**src/rtl/ex_pkg.sv**
```systemverilog
// Shared encodings for the MIPS execute stage: ALU op classes, R-type funct
// codes, the MDU sequencer states and the default datapath width.
package ex_pkg;
    localparam int XLEN_DEF = 32;

    localparam logic [1:0] ALU_ADD   = 2'b00;
    localparam logic [1:0] ALU_SUB   = 2'b01;
    localparam logic [1:0] ALU_RTYPE = 2'b10;
    localparam logic [1:0] ALU_SLTI  = 2'b11;

    localparam logic [5:0] F_SLL   = 6'b000000;
    localparam logic [5:0] F_SRL   = 6'b000010;
    localparam logic [5:0] F_SRA   = 6'b000011;
    localparam logic [5:0] F_MFHI  = 6'b010000;
    localparam logic [5:0] F_MFLO  = 6'b010010;
    localparam logic [5:0] F_ADD   = 6'b100000;
    localparam logic [5:0] F_SUB   = 6'b100010;
    localparam logic [5:0] F_AND   = 6'b100100;
    localparam logic [5:0] F_OR    = 6'b100101;
    localparam logic [5:0] F_XOR   = 6'b100110;
    localparam logic [5:0] F_NOR   = 6'b100111;
    localparam logic [5:0] F_SLT   = 6'b101010;
    localparam logic [5:0] F_SLTU  = 6'b101011;

    typedef enum logic [1:0] {S_IDLE, S_RUN, S_DONE} state_e;

    // mult/multu/div/divu share funct[5:2] = 0110; funct[1] = div, funct[0] = unsigned.
    function automatic logic is_mdu(input logic [1:0] op, input logic [5:0] fn);
        return (op == ALU_RTYPE) && (fn[5:2] == 4'b0110);
    endfunction
endpackage

```
**src/rtl/ex_mdu.sv**
```systemverilog
// Iterative multiply/divide: XLEN shift-add or restoring steps on operand
// magnitudes, with sign fix-up and divide-by-zero handling on the way out.
module ex_mdu
    import ex_pkg::*;
#(
    parameter int XLEN = XLEN_DEF
) (
    input  logic            clk,
    input  logic            reset,
    input  logic            i_start,
    input  logic [1:0]      i_op,
    input  logic [XLEN-1:0] i_a,
    input  logic [XLEN-1:0] i_b,
    output logic            o_last,
    output logic [XLEN-1:0] o_hi,
    output logic [XLEN-1:0] o_lo
);
    localparam int CW = $clog2(XLEN + 1);

    logic [CW-1:0]     r_cnt;
    logic [2*XLEN-1:0] r_acc;
    logic [XLEN-1:0]   r_den, r_a;
    logic              r_div, r_neg_q, r_neg_r;
    logic              w_a_neg, w_b_neg;
    logic [XLEN-1:0]   w_a_mag, w_b_mag, w_q, w_r;
    logic [XLEN:0]     w_madd, w_rsh, w_dsub;
    logic [2*XLEN-1:0] w_prod;

    assign w_a_neg = !i_op[0] && i_a[XLEN-1];
    assign w_b_neg = !i_op[0] && i_b[XLEN-1];
    assign w_a_mag = w_a_neg ? -i_a : i_a;
    assign w_b_mag = w_b_neg ? -i_b : i_b;

    // r_acc is {partial product, multiplier} for mult and {remainder, quotient} for div.
    assign w_madd = {1'b0, r_acc[2*XLEN-1:XLEN]} + (r_acc[0] ? {1'b0, r_den} : '0);
    assign w_rsh  = r_acc[2*XLEN-1:XLEN-1];
    assign w_dsub = w_rsh - {1'b0, r_den};

    always_ff @(posedge clk or negedge reset) begin
        if (!reset) begin
            r_cnt   <= '0;
            r_acc   <= '0;
            r_den   <= '0;
            r_a     <= '0;
            r_div   <= 1'b0;
            r_neg_q <= 1'b0;
            r_neg_r <= 1'b0;
        end else if (i_start) begin
            r_cnt   <= CW'(XLEN);
            r_acc   <= {{XLEN{1'b0}}, w_a_mag};
            r_den   <= w_b_mag;
            r_a     <= i_a;
            r_div   <= i_op[1];
            r_neg_q <= w_a_neg ^ w_b_neg;
            r_neg_r <= w_a_neg;
        end else if (r_cnt != '0) begin
            r_cnt <= r_cnt - CW'(1);
            if (r_div)
                r_acc <= {w_dsub[XLEN] ? w_rsh[XLEN-1:0] : w_dsub[XLEN-1:0],
                          r_acc[XLEN-2:0], !w_dsub[XLEN]};
            else
                r_acc <= {w_madd, r_acc[XLEN-1:1]};
        end
    end

    assign w_prod = r_neg_q ? -r_acc : r_acc;
    assign w_q    = r_neg_q ? -r_acc[XLEN-1:0] : r_acc[XLEN-1:0];
    assign w_r    = r_neg_r ? -r_acc[2*XLEN-1:XLEN] : r_acc[2*XLEN-1:XLEN];
    assign o_last = (r_cnt == CW'(1));

    always_comb begin
        o_hi = w_prod[2*XLEN-1:XLEN];
        o_lo = w_prod[XLEN-1:0];
        if (r_div) begin
            if (r_den == '0) begin
                o_hi = r_a;
                o_lo = '1;
            end else begin
                o_hi = w_r;
                o_lo = w_q;
            end
        end
    end
endmodule

```
**src/rtl/ex_stage_pipe.sv**
```systemverilog
// MIPS execute stage: ALU, branch target/decision, HI/LO with an iterative MDU,
// and the handshaked EX/MEM output register.
module ex_stage_pipe
    import ex_pkg::*;
#(
    parameter int XLEN     = XLEN_DEF,
    parameter int BR_SHIFT = 2
) (
    input  logic            clk,
    input  logic            reset,
    input  logic            in_valid,
    output logic            in_ready,
    input  logic [XLEN-1:0] pc,
    input  logic [XLEN-1:0] rs,
    input  logic [XLEN-1:0] rt,
    input  logic [XLEN-1:0] sign_ext,
    input  logic            alu_src,
    input  logic [1:0]      alu_op,
    input  logic [5:0]      funct,
    input  logic            branch,
    output logic            out_valid,
    input  logic            out_ready,
    output logic [XLEN-1:0] result_out,
    output logic            zero,
    output logic [XLEN-1:0] address,
    output logic [XLEN-1:0] pc_out,
    output logic            take_branch,
    output logic            busy
);
    state_e          r_state, w_state_nxt;
    logic [XLEN-1:0] r_hi, r_lo, r_result, r_address, r_pc, r_op_pc, r_op_addr;
    logic            r_out_valid, r_zero, r_take, r_op_br;
    logic [XLEN-1:0] w_b, w_target, w_alu, w_mdu_hi, w_mdu_lo;
    logic [4:0]      w_shamt;
    logic            w_mdu_op, w_acc, w_slot_free, w_mdu_start, w_alu_load, w_mdu_load, w_mdu_last;

    assign w_b         = alu_src ? sign_ext : rt;
    assign w_target    = pc + (sign_ext << BR_SHIFT);
    assign w_shamt     = 5'(sign_ext >> 6);
    assign w_mdu_op    = is_mdu(alu_op, funct);
    assign w_slot_free = !r_out_valid || out_ready;
    assign in_ready    = reset && (r_state == S_IDLE) && w_slot_free;
    assign busy        = (r_state != S_IDLE);
    assign w_acc       = in_valid && in_ready;
    assign w_mdu_start = w_acc && w_mdu_op;
    assign w_alu_load  = w_acc && !w_mdu_op;
    assign w_mdu_load  = (r_state == S_DONE) && w_slot_free;

    always_comb begin
        w_alu = '0;
        case (alu_op)
            ALU_ADD:  w_alu = rs + w_b;
            ALU_SUB:  w_alu = rs - w_b;
            ALU_SLTI: w_alu = {{(XLEN-1){1'b0}}, $signed(rs) < $signed(w_b)};
            default: begin
                case (funct)
                    F_ADD:  w_alu = rs + w_b;
                    F_SUB:  w_alu = rs - w_b;
                    F_AND:  w_alu = rs & w_b;
                    F_OR:   w_alu = rs | w_b;
                    F_XOR:  w_alu = rs ^ w_b;
                    F_NOR:  w_alu = ~(rs | w_b);
                    F_SLT:  w_alu = {{(XLEN-1){1'b0}}, $signed(rs) < $signed(w_b)};
                    F_SLTU: w_alu = {{(XLEN-1){1'b0}}, rs < w_b};
                    F_SLL:  w_alu = rt << w_shamt;
                    F_SRL:  w_alu = rt >> w_shamt;
                    F_SRA:  w_alu = $signed(rt) >>> w_shamt;
                    F_MFHI: w_alu = r_hi;
                    F_MFLO: w_alu = r_lo;
                    default: w_alu = '0;
                endcase
            end
        endcase
    end

    ex_mdu #(.XLEN(XLEN)) u_mdu (
        .clk    (clk),
        .reset  (reset),
        .i_start(w_mdu_start),
        .i_op   (funct[1:0]),
        .i_a    (rs),
        .i_b    (rt),
        .o_last (w_mdu_last),
        .o_hi   (w_mdu_hi),
        .o_lo   (w_mdu_lo)
    );

    always_ff @(posedge clk or negedge reset) begin
        if (!reset) r_state <= S_IDLE;
        else        r_state <= w_state_nxt;
    end

    always_comb begin
        w_state_nxt = r_state;
        case (r_state)
            S_IDLE:  if (w_mdu_start) w_state_nxt = S_RUN;
            S_RUN:   if (w_mdu_last)  w_state_nxt = S_DONE;
            S_DONE:  if (w_slot_free) w_state_nxt = S_IDLE;
            default: w_state_nxt = S_IDLE;
        endcase
    end

    // An MDU op keeps its pc/target/branch bits here until its result lands.
    always_ff @(posedge clk or negedge reset) begin
        if (!reset) begin
            r_hi <= '0; r_lo <= '0;
            r_op_pc <= '0; r_op_addr <= '0; r_op_br <= 1'b0;
            r_out_valid <= 1'b0; r_result <= '0; r_zero <= 1'b0;
            r_address <= '0; r_pc <= '0; r_take <= 1'b0;
        end else begin
            if (w_mdu_start) begin
                r_op_pc   <= pc;
                r_op_addr <= w_target;
                r_op_br   <= branch;
            end
            if (w_alu_load) begin
                r_out_valid <= 1'b1;
                r_result    <= w_alu;
                r_zero      <= (w_alu == '0);
                r_address   <= w_target;
                r_pc        <= pc;
                r_take      <= branch && (w_alu == '0);
            end else if (w_mdu_load) begin
                r_hi        <= w_mdu_hi;
                r_lo        <= w_mdu_lo;
                r_out_valid <= 1'b1;
                r_result    <= w_mdu_lo;
                r_zero      <= (w_mdu_lo == '0);
                r_address   <= r_op_addr;
                r_pc        <= r_op_pc;
                r_take      <= r_op_br && (w_mdu_lo == '0);
            end else if (out_ready) begin
                r_out_valid <= 1'b0;
            end
        end
    end

    assign out_valid   = r_out_valid;
    assign result_out  = r_result;
    assign zero        = r_zero;
    assign address     = r_address;
    assign pc_out      = r_pc;
    assign take_branch = r_take;
endmodule
```
**config.mk**
```make
export PLATFORM = asap7
export DESIGN_NAME = ex_stage_pipe
export DESIGN_NICKNAME = d
export VERILOG_FILES = /design/src/rtl/ex_pkg.sv /design/src/rtl/ex_mdu.sv /design/src/rtl/ex_stage_pipe.sv
export SDC_FILE = /design/constraint.sdc
export NUM_CORES = 2
export LEC_CHECK = 0
export BUFFER_PORTS_ARGS = -buffer_cell BUFx2_ASAP7_75t_R
export CORE_MARGIN = 1
export CORE_UTILIZATION = 55
export CORNER = TC
export CTS_CLUSTER_SIZE = 8
export DETAILED_ROUTE_END_ITERATION = 8
export PLACE_DENSITY = 0.88
export RECOVER_POWER = 100
export SYNTH_ARGS = -nofsm -noshare
export SYNTH_HDL_FRONTEND = slang
export SYNTH_HIERARCHICAL = 1
export SYNTH_MINIMUM_KEEP_SIZE = 0
export SYNTH_SLANG_ARGS = --single-unit
```
**constraint.sdc**
```tcl
# times in ps, capacitances in fF
create_clock -name clk -period 648 [get_ports clk]
set_clock_uncertainty 5 [all_clocks]
set_input_delay 64.8 -clock clk [delete_from_list [all_inputs] [get_ports clk]]
set_output_delay 64.8 -clock clk [all_outputs]
set_load 10 [all_outputs]
```
---- After elaboration in Yosys (flattened, before gate mapping) ----
Index checks and enable logic that the tools add are counted.
W data, S select, Z words.
cells by class
  $add $sub $neg .......................... 11
  order comparisons ....................... 2
  eq/ne operators ......................... 22
  shift operators ......................... 3
  muxes and demuxes ....................... 36
  bitwise logic cells ..................... 6
  reduce and logical (&&, ||, !) cells .... 29
operators with widths
  kind                  count
  $mux W32              17
  $pmux W32 S13         1
  $mux W64              4
  $neg A32 Y32          4
  $logic_not A32 Y1     3
  $pmux W32 S3          1
  $add A32 B32 Y32      2
  $lt A32 B32 Y1        2
  $neg A64 Y64          1
  $eq A6 B6 Y1 const B  8
  $add A32 B33 Y33      1
  $sub A33 B32 Y33      1
  $and A32 B32 Y32      1
  $not A32 Y32          1
  $or A32 B32 Y32       1
  $shl A32 B5 Y32       1
  $shr A32 B5 Y32       1
  $sshr A32 B5 Y32      1
  $sub A32 B32 Y32      1
  $xor A32 B32 Y32      1
  $eq A6 B2 Y1 const B  2
  $eq A6 B5 Y1 const B  2
  $mux W6               2
  $logic_and A1 B1 Y1   11
  21 further kinds      39
storage, ports and cells
  bits in registers ....................... 367
  input bits .............................. 142
  output and inout port bits .............. 101

---- Logic depth before layout (Yosys ltp) ----
  depth in word-level cells ............... 8
  gate-level depth with buffers ........... 20

---- By module ----
Netlist, hierarchy kept.
by module, submodules not included
  module         times used  cells each  area an instance (um^2)  sequential area each (um^2)
  ex_stage_pipe  1           2948        364.354                  85.672
  ex_mdu         1           2136        260.486                  51.934

---- Worst setup path after synthesis ----
OpenSTA, ideal clock, no wires.
  kind .................................... register to register
  start ................................... register u_mdu.r_acc[0]
  end ..................................... register u_mdu.r_acc[51]
  setup time .............................. 19.1 ps
  arrival ................................. 683.0 ps
  data required time ...................... 623.9 ps
  slack ................................... -59.1 ps
  cell stages (with the launch flop) ...... 21
  clock period less this slack ............ 707.1 ps
  cells stage by stage .................... DFFASRHQNx1 -> BUFx3 -> BUFx2 -> BUFx2 -> BUFx2 -> BUFx2 -> BUFx2 -> BUFx2 -> BUFx2 -> OR2x2 -> FAx1 -> INVx1 -> OR4x1 -> OA21x2 -> AO21x1 -> AND4x1 -> OA31x2 -> OR4x1 -> AND3x1 -> XNOR2x2 -> AO21x1
between the ends
  longest elaborated chain between the ends .. 5
RTL lines
  element                   line          source
  start: declaration        ex_mdu.sv:21  logic [2*XLEN-1:0] r_acc;
  start signal: assignment  ex_mdu.sv:50  r_acc <= {{XLEN{1'b0}}, w_a_mag};
  start signal: assignment  ex_mdu.sv:59  r_acc <= {w_dsub[XLEN] ? w_rsh[XLEN-1:0] : w_dsub[XLEN-1:0],
  start signal: assignment  ex_mdu.sv:62  r_acc <= {w_madd, r_acc[XLEN-1:1]};
  $mux W32                  ex_mdu.sv:35  assign w_madd = {1'b0, r_acc[2*XLEN-1:XLEN]} + (r_acc[0] ? {1'b0, r_den} : '0);
  $add A32 B33 Y33          ex_mdu.sv:35
  $mux W64                  ex_mdu.sv:58  if (r_div)
  $mux W64                  ex_mdu.sv:56  end else if (r_cnt != '0) begin
  $mux W64                  ex_mdu.sv:48  end else if (i_start) begin
No other way between the ends. The select of a mux whose other input is x is not followed.
A chain may end at the register's enable or synchronous reset.

---- Worst setup path in the final report ----
  start ................................... register u_mdu.r_acc[0]
  end ..................................... register u_mdu.r_acc[55]
Same word-level chain as after synthesis.

==> parameters.txt <==
Parameter                              Value

STA
  Min cycle time layout ... 625 ps
  Fraction of the cycle the final worst path needs ... 96.4%
  Setup-failing EPs final ... 0
  Worst hold margin ... 2.71 ps
  Achievable clock frequency ... 1600 MHz
  Max_slew headroom ... -123%
  Unrepaired setup endpoints after global routing ... false
  Final hold violation count ... 0
  Slew @ Worst Pin ... 713 ps
  Setup TNS ... 0 ps
  Final Max Slew Viols ... 427

Critical path
  Crit-path cells ... BUFx10 > BUFx4 > NOR2x1 > XNOR2x2 > OA31x2 > OAI22x1 > OR4x1 > OR3x1 > AND2x2 > AO21x1 > XOR2x2 > AO211x2
  Worst path arrival time ... 700 ps
  Number of cells on the worst reg-to-reg path ... 12
  Category of the critical setup timing path ... register to register
  Required time worst endpoint ... 723 ps
  CP max stage cell ... BUFx4
  Endpoint type of the worst setup path ... register
  Stage delay of the slowest cell on the critical path ... 76 ps
  Kind of launch point of the worst setup path ... register
  Max Fanout on Critical Path ... 84

Layout
  Net count, final ... 5848
  Layout overhead on the synthesized area ... 9.85%
  Share of layout cells above drive strength 1 ... 42.8%
  Flip-flop and latch area ... 138 sq um
  Filler cell count ... 5262
  Diodes inserted ... 0
  Area occupied by multi-input gates ... 442 sq um

Synthesis
  Top FF cell, synth ... DFFASRHQNx1
  Part of the Yosys area used for sequential elements ... 22.0%
  Post-Syn Area per Cell ... 0.123 sq um
  Gate count after technology mapping ... 5084
  Largest area contributor in the synthesized netlist ... DFFASRHQNx1
  Number of synthesis warnings ... 33
  Area share of the largest cell type after synthesis ... 22.0%
  Async SR Flop Fraction ... 100%
  Cell area after synthesis ... 625 sq um
  Most area-consuming cells after synthesis ... DFFASRHQNx1 (22%), XNOR2x2 (8.4%), AO21x1 (7.0%)
  Number of flip-flops and latches in the synthesized netlist ... 363
  Unique cell type count in the Yosys netlist ... 51
  Most used standard cells in the synthesized netlist ... AO21x1 (497), BUFx2 (394), DFFASRHQNx1 (363)
  Cell with the most instances after synthesis ... AO21x1

Clocking
  Clock tree buffer depth ... 3
  H-tree Lvls ... 2
  Number of clock buffers inserted by TritonCTS ... 51
  TritonCTS clock tree ... built
  Clock root buffer master ... BUFx8
  Total clock sinks ... 363
  Post-CTS resize count ... 0
  Clock transition at path regs ... 11 ps
  Clock latency reported for the late side of the worst-skew pair ... 111 ps

Routing
  Total wire length ... 21.0 mm
  WL M3 ... 9.49 mm
  Wl on M2 ... 5.37 mm
  DRT iter0 DRCs ... 2124
  Vias post-DR ... 57700
  Length of routed M4 wiring ... 4.48 mm
  Remaining antenna violation count ... 0
  Via/cell ratio ... 9.59
  Wirelength per Cell ... 3.50 um
  Detailed Routing Iterations Pass 1 ... 5
  Remaining routing DRC violations ... 0

GRT
  Total track usage ... 18.9%
  Leftover overflow at the end of global routing ... 0
  Wire length of the first global-routing pass ... 29.6 mm
  Via count of the first global-routing pass ... 48600
  Largest net degree at the start of global routing ... 168

Place
  Routability cong. ... 0.778
  Sum of net half-perimeters after detailed placement ... 16.3 mm
  Number of buffers added on ports ... 242

Floorplanning
  Die ar. ... 1270 sq um
  Row count ... 124
  Vertical die dimension ... 35.7 um
  Die span in x ... 35.7 um
  Number of I/O pins ... 243
  Core Area ... 1130 sq um
  Starting density of the core ... 55.5%

Worst hold path
  Hold Path Depth ... 2
  Hold Path Class ... input pin to register

Power
  Power density cells ... 8020 nW/um^2
  Peak supply drop ... 0.00413 V
  Leakage power ... 542 nW

Status
  Violated checks ... capacitance limit, slew limit
  Outcome ... complete, but fails checks

Job
  Max cap viols ... 1
-- power by group --
part / switching [W] / internal, W / total (W) / leakage [nW]
sequential: 0.000293 / 0.000933 / 0.00123 / 65.8
clock: 0.000315 / 0.000518 / 0.000832 / 25.8
combinational: 0.00178 / 0.00167 / 0.00345 / 450
-- sequential cells by signal (all words and copies together) (netlist names), 2 cells and up --
signal / flops
address: 32
r_op_pc: 32
u_mdu/r_a: 32
pc_out: 30
r_hi: 32
u_mdu/r_den: 32
r_lo: 32
r_op_addr: 30
result_out: 32
r_state: 2
u_mdu/r_acc: 64
u_mdu/r_cnt: 6
-- cell type report --
cell class	count	share of cell area, %
Sequential cell	363	20.0
Multi-Input combinational cell	3975	64.3
Inverter	333	2.13
Timing Repair Buffer	613	7.39
Clock buffer	51	2.28
Tap cell	311	1.32
Clock inverter	4	0.170
Tie cell	363	2.31
-- per-layer routing --
layer / track usage, % / part of all wire [%] / vias up
M7: 0.301 / 0.19 / -
M6: 0.274 / 0.55 / 14
M5: 8.13 / 7.3 / 122
M4: 9.28 / 21 / 1044
M3: 36.1 / 45 / 7292
M2: 39.3 / 26 / 30000
M1: - / - / 19200
-- repair_timing --
action / CTS / global route
hold endpoints to repair: 91 / 0
hold buffers: 66 / 0
setup endpoints to repair: 0 / 0
setup buffers: 0 / 0
-- stage by stage --
stage	worst slack (ps)	total power (W)	std cells	utilization (%)	cell area, sq um
finish	23.2	0.00550	6013	60.9	686
global route	21.1	0.00561	6013	60.9	686
global placement	7.38	0.00454	5891	59.1	665
detailed placement	0.389	0.00458	5891	59.1	665
CTS	40.1	0.00542	6012	61.0	687
floorplan	1.12	0.00404	5445	-	641
-- layout by cell type (no fill, tap or decap), types with 129 or more instances in the layout --
cell type    instances
AND2x2             315
AND3x1             207
AO21x1             497
BUFx2              329
BUFx3              256
DFFASRHQNx1        363
INVx1              330
MAJx2              134
NAND2x1            338
NOR2x1             229
OA211x2            316
OA21x2             301
OR2x2              129
OR3x1              195
TIEHIx1            363
XNOR2x2            327
-- worst max-delay path, delay by kind of cell, from the launching register on --
kind	cells	cell delay [ps]
XOR/XNOR	2	75
AND/OR/NAND/NOR	4	170
flip-flops	1	61
AO/OA/AOI/OAI	4	102
buffers and inverters	2	111
-- cell families (layout without fill, tap and decap cells) --
kind of cell | after synthesis | count (layout) | synth area share, %
compound gates | 1747 | 1747 | 32.7
simple gates | 1677 | 1677 | 24.5
buf+inv | 744 | 1001 | 7.28
xor+xnor | 411 | 411 | 10.6
flops | 363 | 363 | 22.0
fa+ha+maj | 140 | 140 | 3.01
other cells | 2 | 363 | 0.0140
-- worst paths after layout --
kind | start | endpoint | slack (ps)
worst max-delay path | u_mdu/r_acc[0]$_DFFE_PN0P_ | u_mdu/r_acc[55]$_DFFE_PN0P_ | 23
worst max register to register | u_mdu/r_acc[0]$_DFFE_PN0P_ | u_mdu/r_acc[55]$_DFFE_PN0P_ | 23
worst min register to register | r_op_addr[3]$_DFFE_PN0P_ | r_op_addr[3]$_DFFE_PN0P_ | 53
min in group asynchronous | reset | u_mdu/r_cnt[2]$_DFFE_PN0P_ | 18
worst min-delay path | rs[18] | u_mdu/r_a[18]$_DFFE_PN0P_ | 3
max in group asynchronous | reset | u_mdu/r_acc[52]$_DFFE_PN0P_ | 35
(Power assumes the default switching activity.)
